--- src/rtl/qam16_pkg.sv ---
// rtl/qam16_pkg.sv - shared widths, Gray level codes, FSM states and the per-axis slicer
//
// Purpose: constants and types common to the QAM16 demodulator and its shifter.
// Ports: none (package).

package qam16_pkg;

  localparam int SAMPLE_W = 20;  // received passband sample width
  localparam int LO_W     = 16;  // local-oscillator sine/cosine width
  localparam int PROD_W   = 36;  // full-precision sample * LO product width
  localparam int DEC_W    = 16;  // saturated decision width
  localparam int SYM_W    = 4;   // bits per QAM16 symbol

  // Gray-coded amplitude levels: adjacent levels differ in one bit.
  localparam logic [1:0] LVL_M3 = 2'b00;
  localparam logic [1:0] LVL_M1 = 2'b01;
  localparam logic [1:0] LVL_P1 = 2'b11;
  localparam logic [1:0] LVL_P3 = 2'b10;

  typedef enum logic {
    IDLE  = 1'b0,
    INTEG = 1'b1
  } state_e;

  // Map one axis decision onto its Gray level; th is the outer threshold.
  function automatic logic [1:0] slice_axis(input logic signed [DEC_W-1:0] d,
                                            input logic signed [DEC_W-1:0] th);
    logic [1:0] lvl;
    if (d < -th) begin
      lvl = LVL_M3;
    end else if (d[DEC_W-1]) begin
      lvl = LVL_M1;
    end else if (d < th) begin
      lvl = LVL_P1;
    end else begin
      lvl = LVL_P3;
    end
    return lvl;
  endfunction

endpackage

--- src/rtl/qam16_demodulator_p2s.sv ---
// rtl/qam16_demodulator_p2s.sv - 4-bit parallel-to-serial shifter for decided symbols
//
// Purpose: loads a symbol and emits it MSB first over four cycles with bit_flag high.
// Ports:
//   clk        in   system clock, rising edge
//   rst        in   asynchronous active-low reset
//   load       in   one-cycle load strobe
//   data       in   [3:0] symbol to serialize
//   serial_out out  current serial bit (0 when idle)
//   bit_flag   out  high while serial_out carries a valid bit

module parallel_2_serial
  import qam16_pkg::*;
(
  input  logic             clk,
  input  logic             rst,
  input  logic             load,
  input  logic [SYM_W-1:0] data,
  output logic             serial_out,
  output logic             bit_flag
);

  logic [SYM_W-2:0] shreg_q, shreg_d;  // bits still to be sent, next one at the top
  logic [1:0]       left_q, left_d;    // number of bits still held in shreg_q
  logic             out_q, out_d;
  logic             flag_q, flag_d;

  always_comb begin
    shreg_d = shreg_q;
    left_d  = left_q;
    out_d   = 1'b0;
    flag_d  = 1'b0;
    if (load) begin
      out_d   = data[SYM_W-1];
      flag_d  = 1'b1;
      shreg_d = data[SYM_W-2:0];
      left_d  = 2'd3;
    end else if (left_q != 2'd0) begin
      out_d   = shreg_q[SYM_W-2];
      flag_d  = 1'b1;
      shreg_d = {shreg_q[SYM_W-3:0], 1'b0};
      left_d  = left_q - 2'd1;
    end
  end

  always_ff @(posedge clk or negedge rst) begin
    if (!rst) begin
      shreg_q <= '0;
      left_q  <= '0;
      out_q   <= 1'b0;
      flag_q  <= 1'b0;
    end else begin
      shreg_q <= shreg_d;
      left_q  <= left_d;
      out_q   <= out_d;
      flag_q  <= flag_d;
    end
  end

  assign serial_out = out_q;
  assign bit_flag   = flag_q;

endmodule

--- src/rtl/qam16_demodulator.sv ---
// rtl/qam16_demodulator.sv - coherent QAM16 integrate-and-dump demodulator with serial output
//
// Purpose: mixes each sample with the LO, integrates SPS products per axis, slices the
// scaled sums into Gray levels and serializes the resulting 4-bit symbol.
// Ports:
//   clk         in   system clock, rising edge
//   rst         in   asynchronous active-low reset
//   start       in   high = demodulate, low = abort and idle
//   mixed_input in   [19:0] signed passband sample, one per clk
//   sin, cos    in   [15:0] signed coherent LO
//   sym_data    out  [3:0] decided symbol, {I pair, Q pair}, held between strobes
//   sym_valid   out  one-cycle strobe qualifying sym_data
//   serial_out  out  serialized symbol bit, MSB first
//   bit_flag    out  high while serial_out is valid

module qam16_demodulator
  import qam16_pkg::*;
#(
  parameter int                SPS   = 32,
  parameter int                SHIFT = 20,
  parameter logic signed [15:0] TH   = 16'sd2048
) (
  input  logic                       clk,
  input  logic                       rst,
  input  logic                       start,
  input  logic signed [SAMPLE_W-1:0] mixed_input,
  input  logic signed [LO_W-1:0]     sin,
  input  logic signed [LO_W-1:0]     cos,
  output logic        [SYM_W-1:0]    sym_data,
  output logic                       sym_valid,
  output logic                       serial_out,
  output logic                       bit_flag
);

  localparam int CNT_W = $clog2(SPS);
  localparam int ACC_W = PROD_W + CNT_W + 1;  // SPS full-scale products cannot wrap

  localparam logic signed [ACC_W-1:0] SAT_MAX = ACC_W'(32767);
  localparam logic signed [ACC_W-1:0] SAT_MIN = -(ACC_W'(32768));

  state_e                    state_q, state_d;
  logic        [CNT_W-1:0]   cnt_q, cnt_d;
  logic signed [PROD_W-1:0]  prod_i_q, prod_i_d, prod_q_q, prod_q_d;
  logic                      last_q, last_d;     // product register holds a symbol's final sample
  logic signed [ACC_W-1:0]   acc_i_q, acc_i_d, acc_q_q, acc_q_d;
  logic signed [ACC_W-1:0]   hold_i_q, hold_i_d, hold_q_q, hold_q_d;
  logic                      dump_q, dump_d;     // hold registers were just loaded
  logic        [SYM_W-1:0]   sym_data_q, sym_data_d;
  logic                      sym_valid_q;

  logic                      run;
  logic signed [PROD_W-1:0]  mix_x, cos_x, sin_x;
  logic signed [ACC_W-1:0]   sum_i, sum_q;
  logic signed [ACC_W-1:0]   shr_i, shr_q;
  logic signed [DEC_W-1:0]   dec_i, dec_q;

  function automatic logic signed [DEC_W-1:0] sat16(input logic signed [ACC_W-1:0] v);
    logic signed [DEC_W-1:0] r;
    if (v > SAT_MAX) begin
      r = 16'sh7fff;
    end else if (v < SAT_MIN) begin
      r = 16'sh8000;
    end else begin
      r = v[DEC_W-1:0];
    end
    return r;
  endfunction

  // Operands are sign-extended to the product width so the multiply is exact.
  assign mix_x = {{(PROD_W-SAMPLE_W){mixed_input[SAMPLE_W-1]}}, mixed_input};
  assign cos_x = {{(PROD_W-LO_W){cos[LO_W-1]}}, cos};
  assign sin_x = {{(PROD_W-LO_W){sin[LO_W-1]}}, sin};

  assign sum_i = acc_i_q + {{(ACC_W-PROD_W){prod_i_q[PROD_W-1]}}, prod_i_q};
  assign sum_q = acc_q_q + {{(ACC_W-PROD_W){prod_q_q[PROD_W-1]}}, prod_q_q};

  always_comb begin
    state_d = state_q;
    case (state_q)
      IDLE:    if (start)  state_d = INTEG;
      INTEG:   if (!start) state_d = IDLE;
      default: state_d = IDLE;
    endcase
  end

  // A sample is taken on every edge that sees start high, so the first edge after
  // start rises captures sample 0. Leaving INTEG clears the partial symbol.
  assign run = (state_d == INTEG);

  always_comb begin
    cnt_d    = '0;
    prod_i_d = '0;
    prod_q_d = '0;
    last_d   = 1'b0;
    acc_i_d  = '0;
    acc_q_d  = '0;
    if (run) begin
      cnt_d    = cnt_q + CNT_W'(1);
      prod_i_d = mix_x * cos_x;
      prod_q_d = mix_x * sin_x;
      last_d   = (cnt_q == CNT_W'(SPS - 1));
      // On the dump edge the accumulator restarts empty; the next symbol's first
      // product is already registered and is added on the following edge.
      acc_i_d  = last_q ? '0 : sum_i;
      acc_q_d  = last_q ? '0 : sum_q;
    end
  end

  // A complete symbol is dumped even if start falls on the same edge: all of its
  // samples were already captured, so it is not a mid-symbol abort.
  always_comb begin
    hold_i_d = hold_i_q;
    hold_q_d = hold_q_q;
    dump_d   = 1'b0;
    if (last_q) begin
      hold_i_d = sum_i;
      hold_q_d = sum_q;
      dump_d   = 1'b1;
    end
  end

  assign shr_i = hold_i_q >>> SHIFT;
  assign shr_q = hold_q_q >>> SHIFT;
  assign dec_i = sat16(shr_i);
  assign dec_q = sat16(shr_q);

  always_comb begin
    sym_data_d = sym_data_q;
    if (dump_q) begin
      sym_data_d = {slice_axis(dec_i, TH), slice_axis(dec_q, TH)};
    end
  end

  always_ff @(posedge clk or negedge rst) begin
    if (!rst) begin
      state_q     <= IDLE;
      cnt_q       <= '0;
      prod_i_q    <= '0;
      prod_q_q    <= '0;
      last_q      <= 1'b0;
      acc_i_q     <= '0;
      acc_q_q     <= '0;
      hold_i_q    <= '0;
      hold_q_q    <= '0;
      dump_q      <= 1'b0;
      sym_data_q  <= '0;
      sym_valid_q <= 1'b0;
    end else begin
      state_q     <= state_d;
      cnt_q       <= cnt_d;
      prod_i_q    <= prod_i_d;
      prod_q_q    <= prod_q_d;
      last_q      <= last_d;
      acc_i_q     <= acc_i_d;
      acc_q_q     <= acc_q_d;
      hold_i_q    <= hold_i_d;
      hold_q_q    <= hold_q_d;
      dump_q      <= dump_d;
      sym_data_q  <= sym_data_d;
      sym_valid_q <= dump_q;
    end
  end

  assign sym_data  = sym_data_q;
  assign sym_valid = sym_valid_q;

  parallel_2_serial u_p2s (
    .clk        (clk),
    .rst        (rst),
    .load       (sym_valid_q),
    .data       (sym_data_q),
    .serial_out (serial_out),
    .bit_flag   (bit_flag)
  );

endmodule

--- config.mk ---
export PLATFORM = asap7
export DESIGN_NAME = qam16_demodulator
export DESIGN_NICKNAME = d
export VERILOG_FILES = /design/src/rtl/qam16_pkg.sv /design/src/rtl/qam16_demodulator_p2s.sv /design/src/rtl/qam16_demodulator.sv
export SDC_FILE = /design/constraint.sdc
export NUM_CORES = 2
export LEC_CHECK = 0
export ABC_AREA = 1
export BUFFER_PORTS_ARGS = -buffer_cell BUFx3_ASAP7_75t_R
export CAP_MARGIN = 40
export CORE_AREA = 1 1 30.1 30.3
export CORNER = TC
export DETAILED_ROUTE_END_ITERATION = 8
export DIE_AREA = 0 0 31.1 31.3
export PLACE_DENSITY = 0.9
export SKIP_CTS_REPAIR_TIMING = 1
export SLEW_MARGIN = 5
export SYNTH_ARGS = -nofsm -noshare
export SYNTH_HDL_FRONTEND = slang
export SYNTH_SLANG_ARGS = --single-unit
--- constraint.sdc ---
# times in ps, capacitances in fF
create_clock -name clk -period 1040 [get_ports clk]
set_clock_uncertainty 5 [all_clocks]
set_input_delay 208 -clock clk [delete_from_list [all_inputs] [get_ports clk]]
set_output_delay 208 -clock clk [all_outputs]
set_load 2 [all_outputs]
After elaboration in Yosys (flattened, before gate mapping)
Cells that the tools add are included.
{"block": "word_totals", "ff_bits": 259, "inputBits": 55, "out_inout_bits": 7, "word_cells": 60}
{"block": "op_classes", "add_sub_neg": 4, "mul": 2, "n_lt_le_gt_ge": 8, "n_eq_ne": 1, "mux": 28, "n_reduce_logical": 2}
{"operator": "two-way mux 42 bit", "n": 4}
{"operator": "adder 42 bit", "n": 2}
{"operator": "multiplier 20 x 16 -> 36 bit", "n": 2}
{"operator": "two-way mux 36 bit", "n": 2}
{"operator": "two-way mux 16 bit", "n": 4}
{"operator": "> comparator 22 x 16 -> 1 bit (second input constant)", "n": 2}
{"operator": "less-than comparator 22 x 16 -> 1 bit (second input constant)", "n": 2}
{"operator": "less-than comparator 16 x 12 -> 1 bit (second input constant)", "n": 2}
{"operator": "less-than comparator 16 x 13 -> 1 bit (second input constant)", "n": 2}
{"operator": "two-way mux 2 bit", "n": 6}
{"operator": "two-way mux 1 bit", "n": 9}
{"operator": "two-way mux 3 bit", "n": 2}
{"operator": "adder 5 x 1 -> 5 bit (second input constant)", "n": 1}
{"operator": "== test 5 bit (second input constant)", "n": 1}
{"operator": "two-way mux 5 bit", "n": 1}
{"operator": "nonzero test 2 bit", "n": 2}
{"operator": "subtractor 2 x 1 -> 2 bit (second input constant)", "n": 1}

Depth between registers and ports, before layout
{"block": "logic_depth", "ltp_word": 7, "depth_mapped": 33}

Hierarchy
From an unflattened synthesis, not the netlist that was laid out.
{"block": "unflattened", "hier_cells": 4439, "hier_area_um2": 509.921}
{"module": "qam16_demodulator", "n_inst": 1, "cells_each": 4405, "area_per_inst_um2": 504.497, "seq_area_each_um2": 72.025}
{"module": "parallel_2_serial", "n_inst": 1, "cells_each": 34, "area_per_inst_um2": 5.424, "seq_area_each_um2": 2.654}

Worst setup path before layout
Ideal clock, no wire load.
{"block": "synth_path", "kind": "input-to-reg", "from": "in mixed_input[3]", "to": "reg prod_i_q[29]", "setup_ps": 18.8, "t_arrival_ps": 1051.1, "required_ps": 1016.2, "setup_slack_ps": -34.9, "path_stages": 32, "path_buffers": 3, "cell_sequence": "BUFx2 -> BUFx2 -> BUFx2 -> AND2x2 -> FAx1 -> INVx1 -> XOR2x2 -> AND3x1 -> NOR2x1 -> FAx1 -> INVx1 -> FAx1 -> FAx1 -> INVx1 -> FAx1 -> FAx1 -> INVx1 -> FAx1 -> NOR2x1 -> OR3x1 -> AND2x2 -> AND3x1 -> NOR2x1 -> NOR2x1 -> INVx1 -> AOI22x1 -> AO21x1 -> AOI21x1 -> NOR2x1 -> OR2x2 -> AOI21x1 -> OA21x2"}
{"block": "synth_between", "elab_chain_len": 2}
{"item": "start: declaration", "line_no": "qam16_demodulator.sv:26", "rtl": "input logic signed [SAMPLE_W-1:0] mixed_input,"}
{"item": "multiplier 20 x 16 -> 36 bit", "line_no": "qam16_demodulator.sv:99", "rtl": "prod_i_d = mix_x * cos_x;"}
{"item": "two-way mux 36 bit", "line_no": "qam16_demodulator.sv:97", "rtl": "if (run) begin"}
{"item": "via prod_i_d[29]", "line_no": "qam16_demodulator.sv:43", "rtl": "logic signed [PROD_W-1:0] prod_i_q, prod_i_d, prod_q_q, prod_q_d;"}
{"item": "end signal: assignment", "line_no": "qam16_demodulator.sv:151", "rtl": "prod_i_q <= prod_i_d;"}
{"item": "end: declaration", "line_no": "qam16_demodulator.sv:43"}
The timed path passes the listed nets, and every way through them passes these cells.
A chain may end at the register's enable or synchronous reset.

Worst setup path in the final report
{"block": "layout_path", "from": "in mixed_input[19]", "to": "reg prod_i_q[35]"}
Same word-level chain as after synthesis.

==> qor.txt <==
FINAL LAYOUT
---------------------------------------------------------------------------------------
Area of combinational cells with multiple inputs                              364 sq um
Diode insertion count for antenna repair                                              0
Synth-to-Final Area Change                                                        5.04%
Final-stage net count                                                             5,125
Fill cell instance count of the final layout                                      3,629
Area taken by flip-flops and latches                                         74.7 sq um
Post-route cell area                                                          521 sq um
Fraction of layout instances using a drive strength above 1                       31.3%

ROUTE
---------------------------------------------------------------------------------------
Detailed-route wire length per cell                                        1.93 microns
Wire length on M4                                                          1360 microns
Antenna-violating nets left                                                           0
WL M3                                                                      4930 microns
Number of vias in the routed layout                                              32,965
Number of violations reported at the end of detailed-routing iteration 0            768
Via-per-instance ratio                                                             6.91
Post-route M2 wirelength                                                   2770 microns
Residual DRC count                                                                    0
Number of detailed-route iterations in the first pass                                 4
Total wire length                                                          9220 microns

FLOORPLANNING
---------------------------------------------------------------------------------------
Boundary Pins                                                                        62
Die width                                                                  31.1 microns
Core area                                                                     847 sq um
Std cell rows                                                                       108
Die outline area                                                              973 sq um
Height of the chip                                                         31.3 microns
Starting utilization of the core area                                             58.5%

CLOCK TREE
---------------------------------------------------------------------------------------
Buffer depth of the longest clock path                                                2
Root buffer cell                                                           BUFx8_ASAP7_75t_R
CTS H-tree lvls                                                                       4
Number of buffers inserted during clock tree synthesis                               17
CTS sink cnt                                                                        197
CTS clk-pin slew, worst paths                                                     18 ps
Worst-skew pair later-pin latency                                                 84 ps
Clock tree from TritonCTS                                                         built

SYNTH
---------------------------------------------------------------------------------------
Post-Synthesis Cells                                                              4,311
Predominant post-synthesis flop cell                                       DFFASRHQNx1_ASAP7_75t_R
Mean instance size in the synthesized netlist                               0.115 sq um
Number of synthesized register bits                                                 197
Unique cell type count in the Yosys netlist                                          40
Sequential share of the synthesized area                                          15.1%
Yosys warns                                                                           1
Post-synthesis cell area                                                      496 sq um
Async S/R FF share, synth                                                          100%

PLACE
---------------------------------------------------------------------------------------
Area of placed instances                                                      512 sq um
Detailed Place HPWL                                                        7610 microns
Global placement routability congestion                                           0.604
PortBufs                                                                             61

SETUP PATH
---------------------------------------------------------------------------------------
CP max stage cell                                                          FAx1_ASAP7_75t_R
CP Capture Type                                                                    flop
Crit path max fanout                                                                 29
Critical Setup Path Class                                                  primary input to flop
Critical path, cell by cell                                                BUFx3, NAND2x1, XOR2x2, XOR2x2, XNOR2x2, FAx1, INVx2, FAx1, INVx1, FAx1, INVx1, FAx1, XOR2x2, AND2x2, AND2x2, AO221x1, AO21x1, INVx1, OA21x2, INVx1, AOI21x1, NOR3x1
Data arrival time of the worst path                                             1051 ps
Critical Path Max Stage Delay                                                    103 ps
Data required time at the worst endpoint                                        1098 ps
Kind of start point of the critical path                                   primary input

TIMING
---------------------------------------------------------------------------------------
Peak clock frequency supported by timing                                       1010 MHz
Final count of pins violating max slew                                                0
RSZ-0062 raised after global routing                                                 no
Relative slew slack                                                               28.0%
Total of endpoints with negative setup slack in the final report                      0
Count of endpoints failing hold in the final timing report                            0
Share of the clock period used by the worst path after layout                     95.5%
Final period demand of the worst path                                            993 ps
Actual slew at the worst max-slew pin                                            230 ps

GRT
---------------------------------------------------------------------------------------
Via count of the first global-routing pass                                       32,527
Global-route usage over all layers                                                11.9%
Overflow left after global routing                                                    0
Maximum number of pins on one net before global-route repair                         73
First-pass GRT wire length                                                 15,600 microns

STATUS
---------------------------------------------------------------------------------------
Status                                                                     finished, final reports clean

WORST HOLD PATH
---------------------------------------------------------------------------------------
Type of the most critical hold path                                        flop to flop

RUN
---------------------------------------------------------------------------------------
MaxCap Viol Count                                                                     0

## metrics by stage
| step | std cells | TNS [ps] | utilization (%) | setup WS, ps | hold WS, ps |
|---|---|---|---|---|---|
| 2_1_floorplan | 4507 | -0.707 | - | -0.707 | 51.4 |
| 3_3_place_gp | 4738 | -15.0 | 60.3 | -6.38 | 52.9 |
| 3_5_place_dp | 4739 | -87.1 | 60.4 | -20.8 | 54.3 |
| 4_1_cts | 4771 | 0 | 61.4 | 55.4 | 53.8 |
| 5_1_grt | 4772 | 0 | 61.4 | 18.8 | 54.4 |
| 6_report | 4772 | 0 | 61.4 | 46.9 | 53.7 |
## final cells by class
class | instances | area share, %
Multi-Input combinational cell | 2918 | 69.9
Tap cell | 271 | 1.52
Clock buffer | 17 | 1.02
Sequential cell | 197 | 14.3
Tie cell | 197 | 1.66
Inverter | 1039 | 8.76
Timing Repair Buffer | 118 | 2.18
Clock inverter | 15 | 0.647
## final timing paths
kind / start / endpoint / slack (ps) / cells after the start
max reg2reg: prod_i_q[1] / hold_i_q[34] / 452 / 21
min in group asynchronous: rst / acc_i_q[14] / 132 / 1
min: u_p2s.left_q[1] / u_p2s.left_q[1] / 54 / 1
max: mixed_input[19] / prod_i_q[35] / 47 / 22
min reg2reg: u_p2s.left_q[1] / u_p2s.left_q[1] / 54 / 1
max in group asynchronous: rst / acc_q_q[23] / 700 / 3
## state kept, by name (all words and copies together), names as in the netlist, 2 cells and up
signal / flops
acc_i_q: 42
acc_q_q: 42
cnt_q: 5
hold_i_q: 11
hold_q_q: 11
prod_i_q: 36
prod_q_q: 36
sym_data: 4
u_p2s.left_q: 2
u_p2s.shreg_q: 3
## critical path, delay by kind of cell
kind / cells / cell delay [ps]
adder cells (fa/ha/maj): 4 / 301
AND/OR/NAND/NOR: 4 / 107
AO/OA/AOI/OAI: 4 / 90
buffers and inverters: 6 / 138
XOR/XNOR: 4 / 189
## layout by cell type (no fill, tap or decap), types with 81 or more instances in the layout
cell / netlist / routed
INVx1_ASAP7_75t_R: 1030 / 1028
AND2x2_ASAP7_75t_R: 740 / 740
FAx1_ASAP7_75t_R: 582 / 582
NOR2x1_ASAP7_75t_R: 356 / 356
XOR2x2_ASAP7_75t_R: 330 / 330
AO21x1_ASAP7_75t_R: 204 / 203
DFFASRHQNx1_ASAP7_75t_R: 197 / 197
TIEHIx1_ASAP7_75t_R: 1 / 197
NAND2x1_ASAP7_75t_R: 185 / 185
AOI21x1_ASAP7_75t_R: 142 / 142
BUFx3_ASAP7_75t_R: 0 / 107
OA21x2_ASAP7_75t_R: 81 / 81
## layer usage
layer / share of wire, % / vias up / global-route usage, %
M1: - / 11484 / -
M5: 1.7 / 4 / 1.54
M7: 0 / - / 0
M4: 15 / 138 / 2.51
M2: 30 / 18685 / 27.8
M6: 0.011 / 0 / 0
M3: 53 / 2654 / 26.1
## cells in the mapped netlist, types with 9 or more instances
library cell             count  area, sq um
OA21x2_ASAP7_75t_R          81         8.27
NAND3x1_ASAP7_75t_R         10         1.60
FAx1_ASAP7_75t_R           582          119
OAI21x1_ASAP7_75t_R         54         6.30
XNOR2x2_ASAP7_75t_R         54         8.66
MAJx2_ASAP7_75t_R           13         1.71
AOI21x1_ASAP7_75t_R        142         16.6
INVx1_ASAP7_75t_R         1030         45.1
AO221x1_ASAP7_75t_R         14         2.04
DFFASRHQNx1_ASAP7_75t_R    197         74.7
NOR2x1_ASAP7_75t_R         356         31.1
XOR2x2_ASAP7_75t_R         330         52.9
BUFx2_ASAP7_75t_R          153         11.2
INVx2_ASAP7_75t_R            9        0.525
OR2x2_ASAP7_75t_R            9        0.787
AO21x1_ASAP7_75t_R         204         17.8
AO32x1_ASAP7_75t_R          12         1.40
NAND2x1_ASAP7_75t_R        185         16.2
AND2x2_ASAP7_75t_R         740         64.7
AND3x1_ASAP7_75t_R          66         5.77
OR3x1_ASAP7_75t_R           13         1.14
## kinds of logic (layout without fill, tap and decap cells)
family,count (synthesis),after routing,share of synthesized area [%]
AND/OR/NAND/NOR,1404,1404,25.2
buffers and inverters,1195,1189,11.5
adder cells (fa/ha/maj),595,595,24.3
AO/OA/AOI/OAI,529,529,11.3
XOR/XNOR,390,390,12.6
flip-flops,197,197,15.1
other,1,197,0.00883
Power is not shown: default switching activity piles up to over one toggle a cycle in this logic, so the estimate is an artifact.
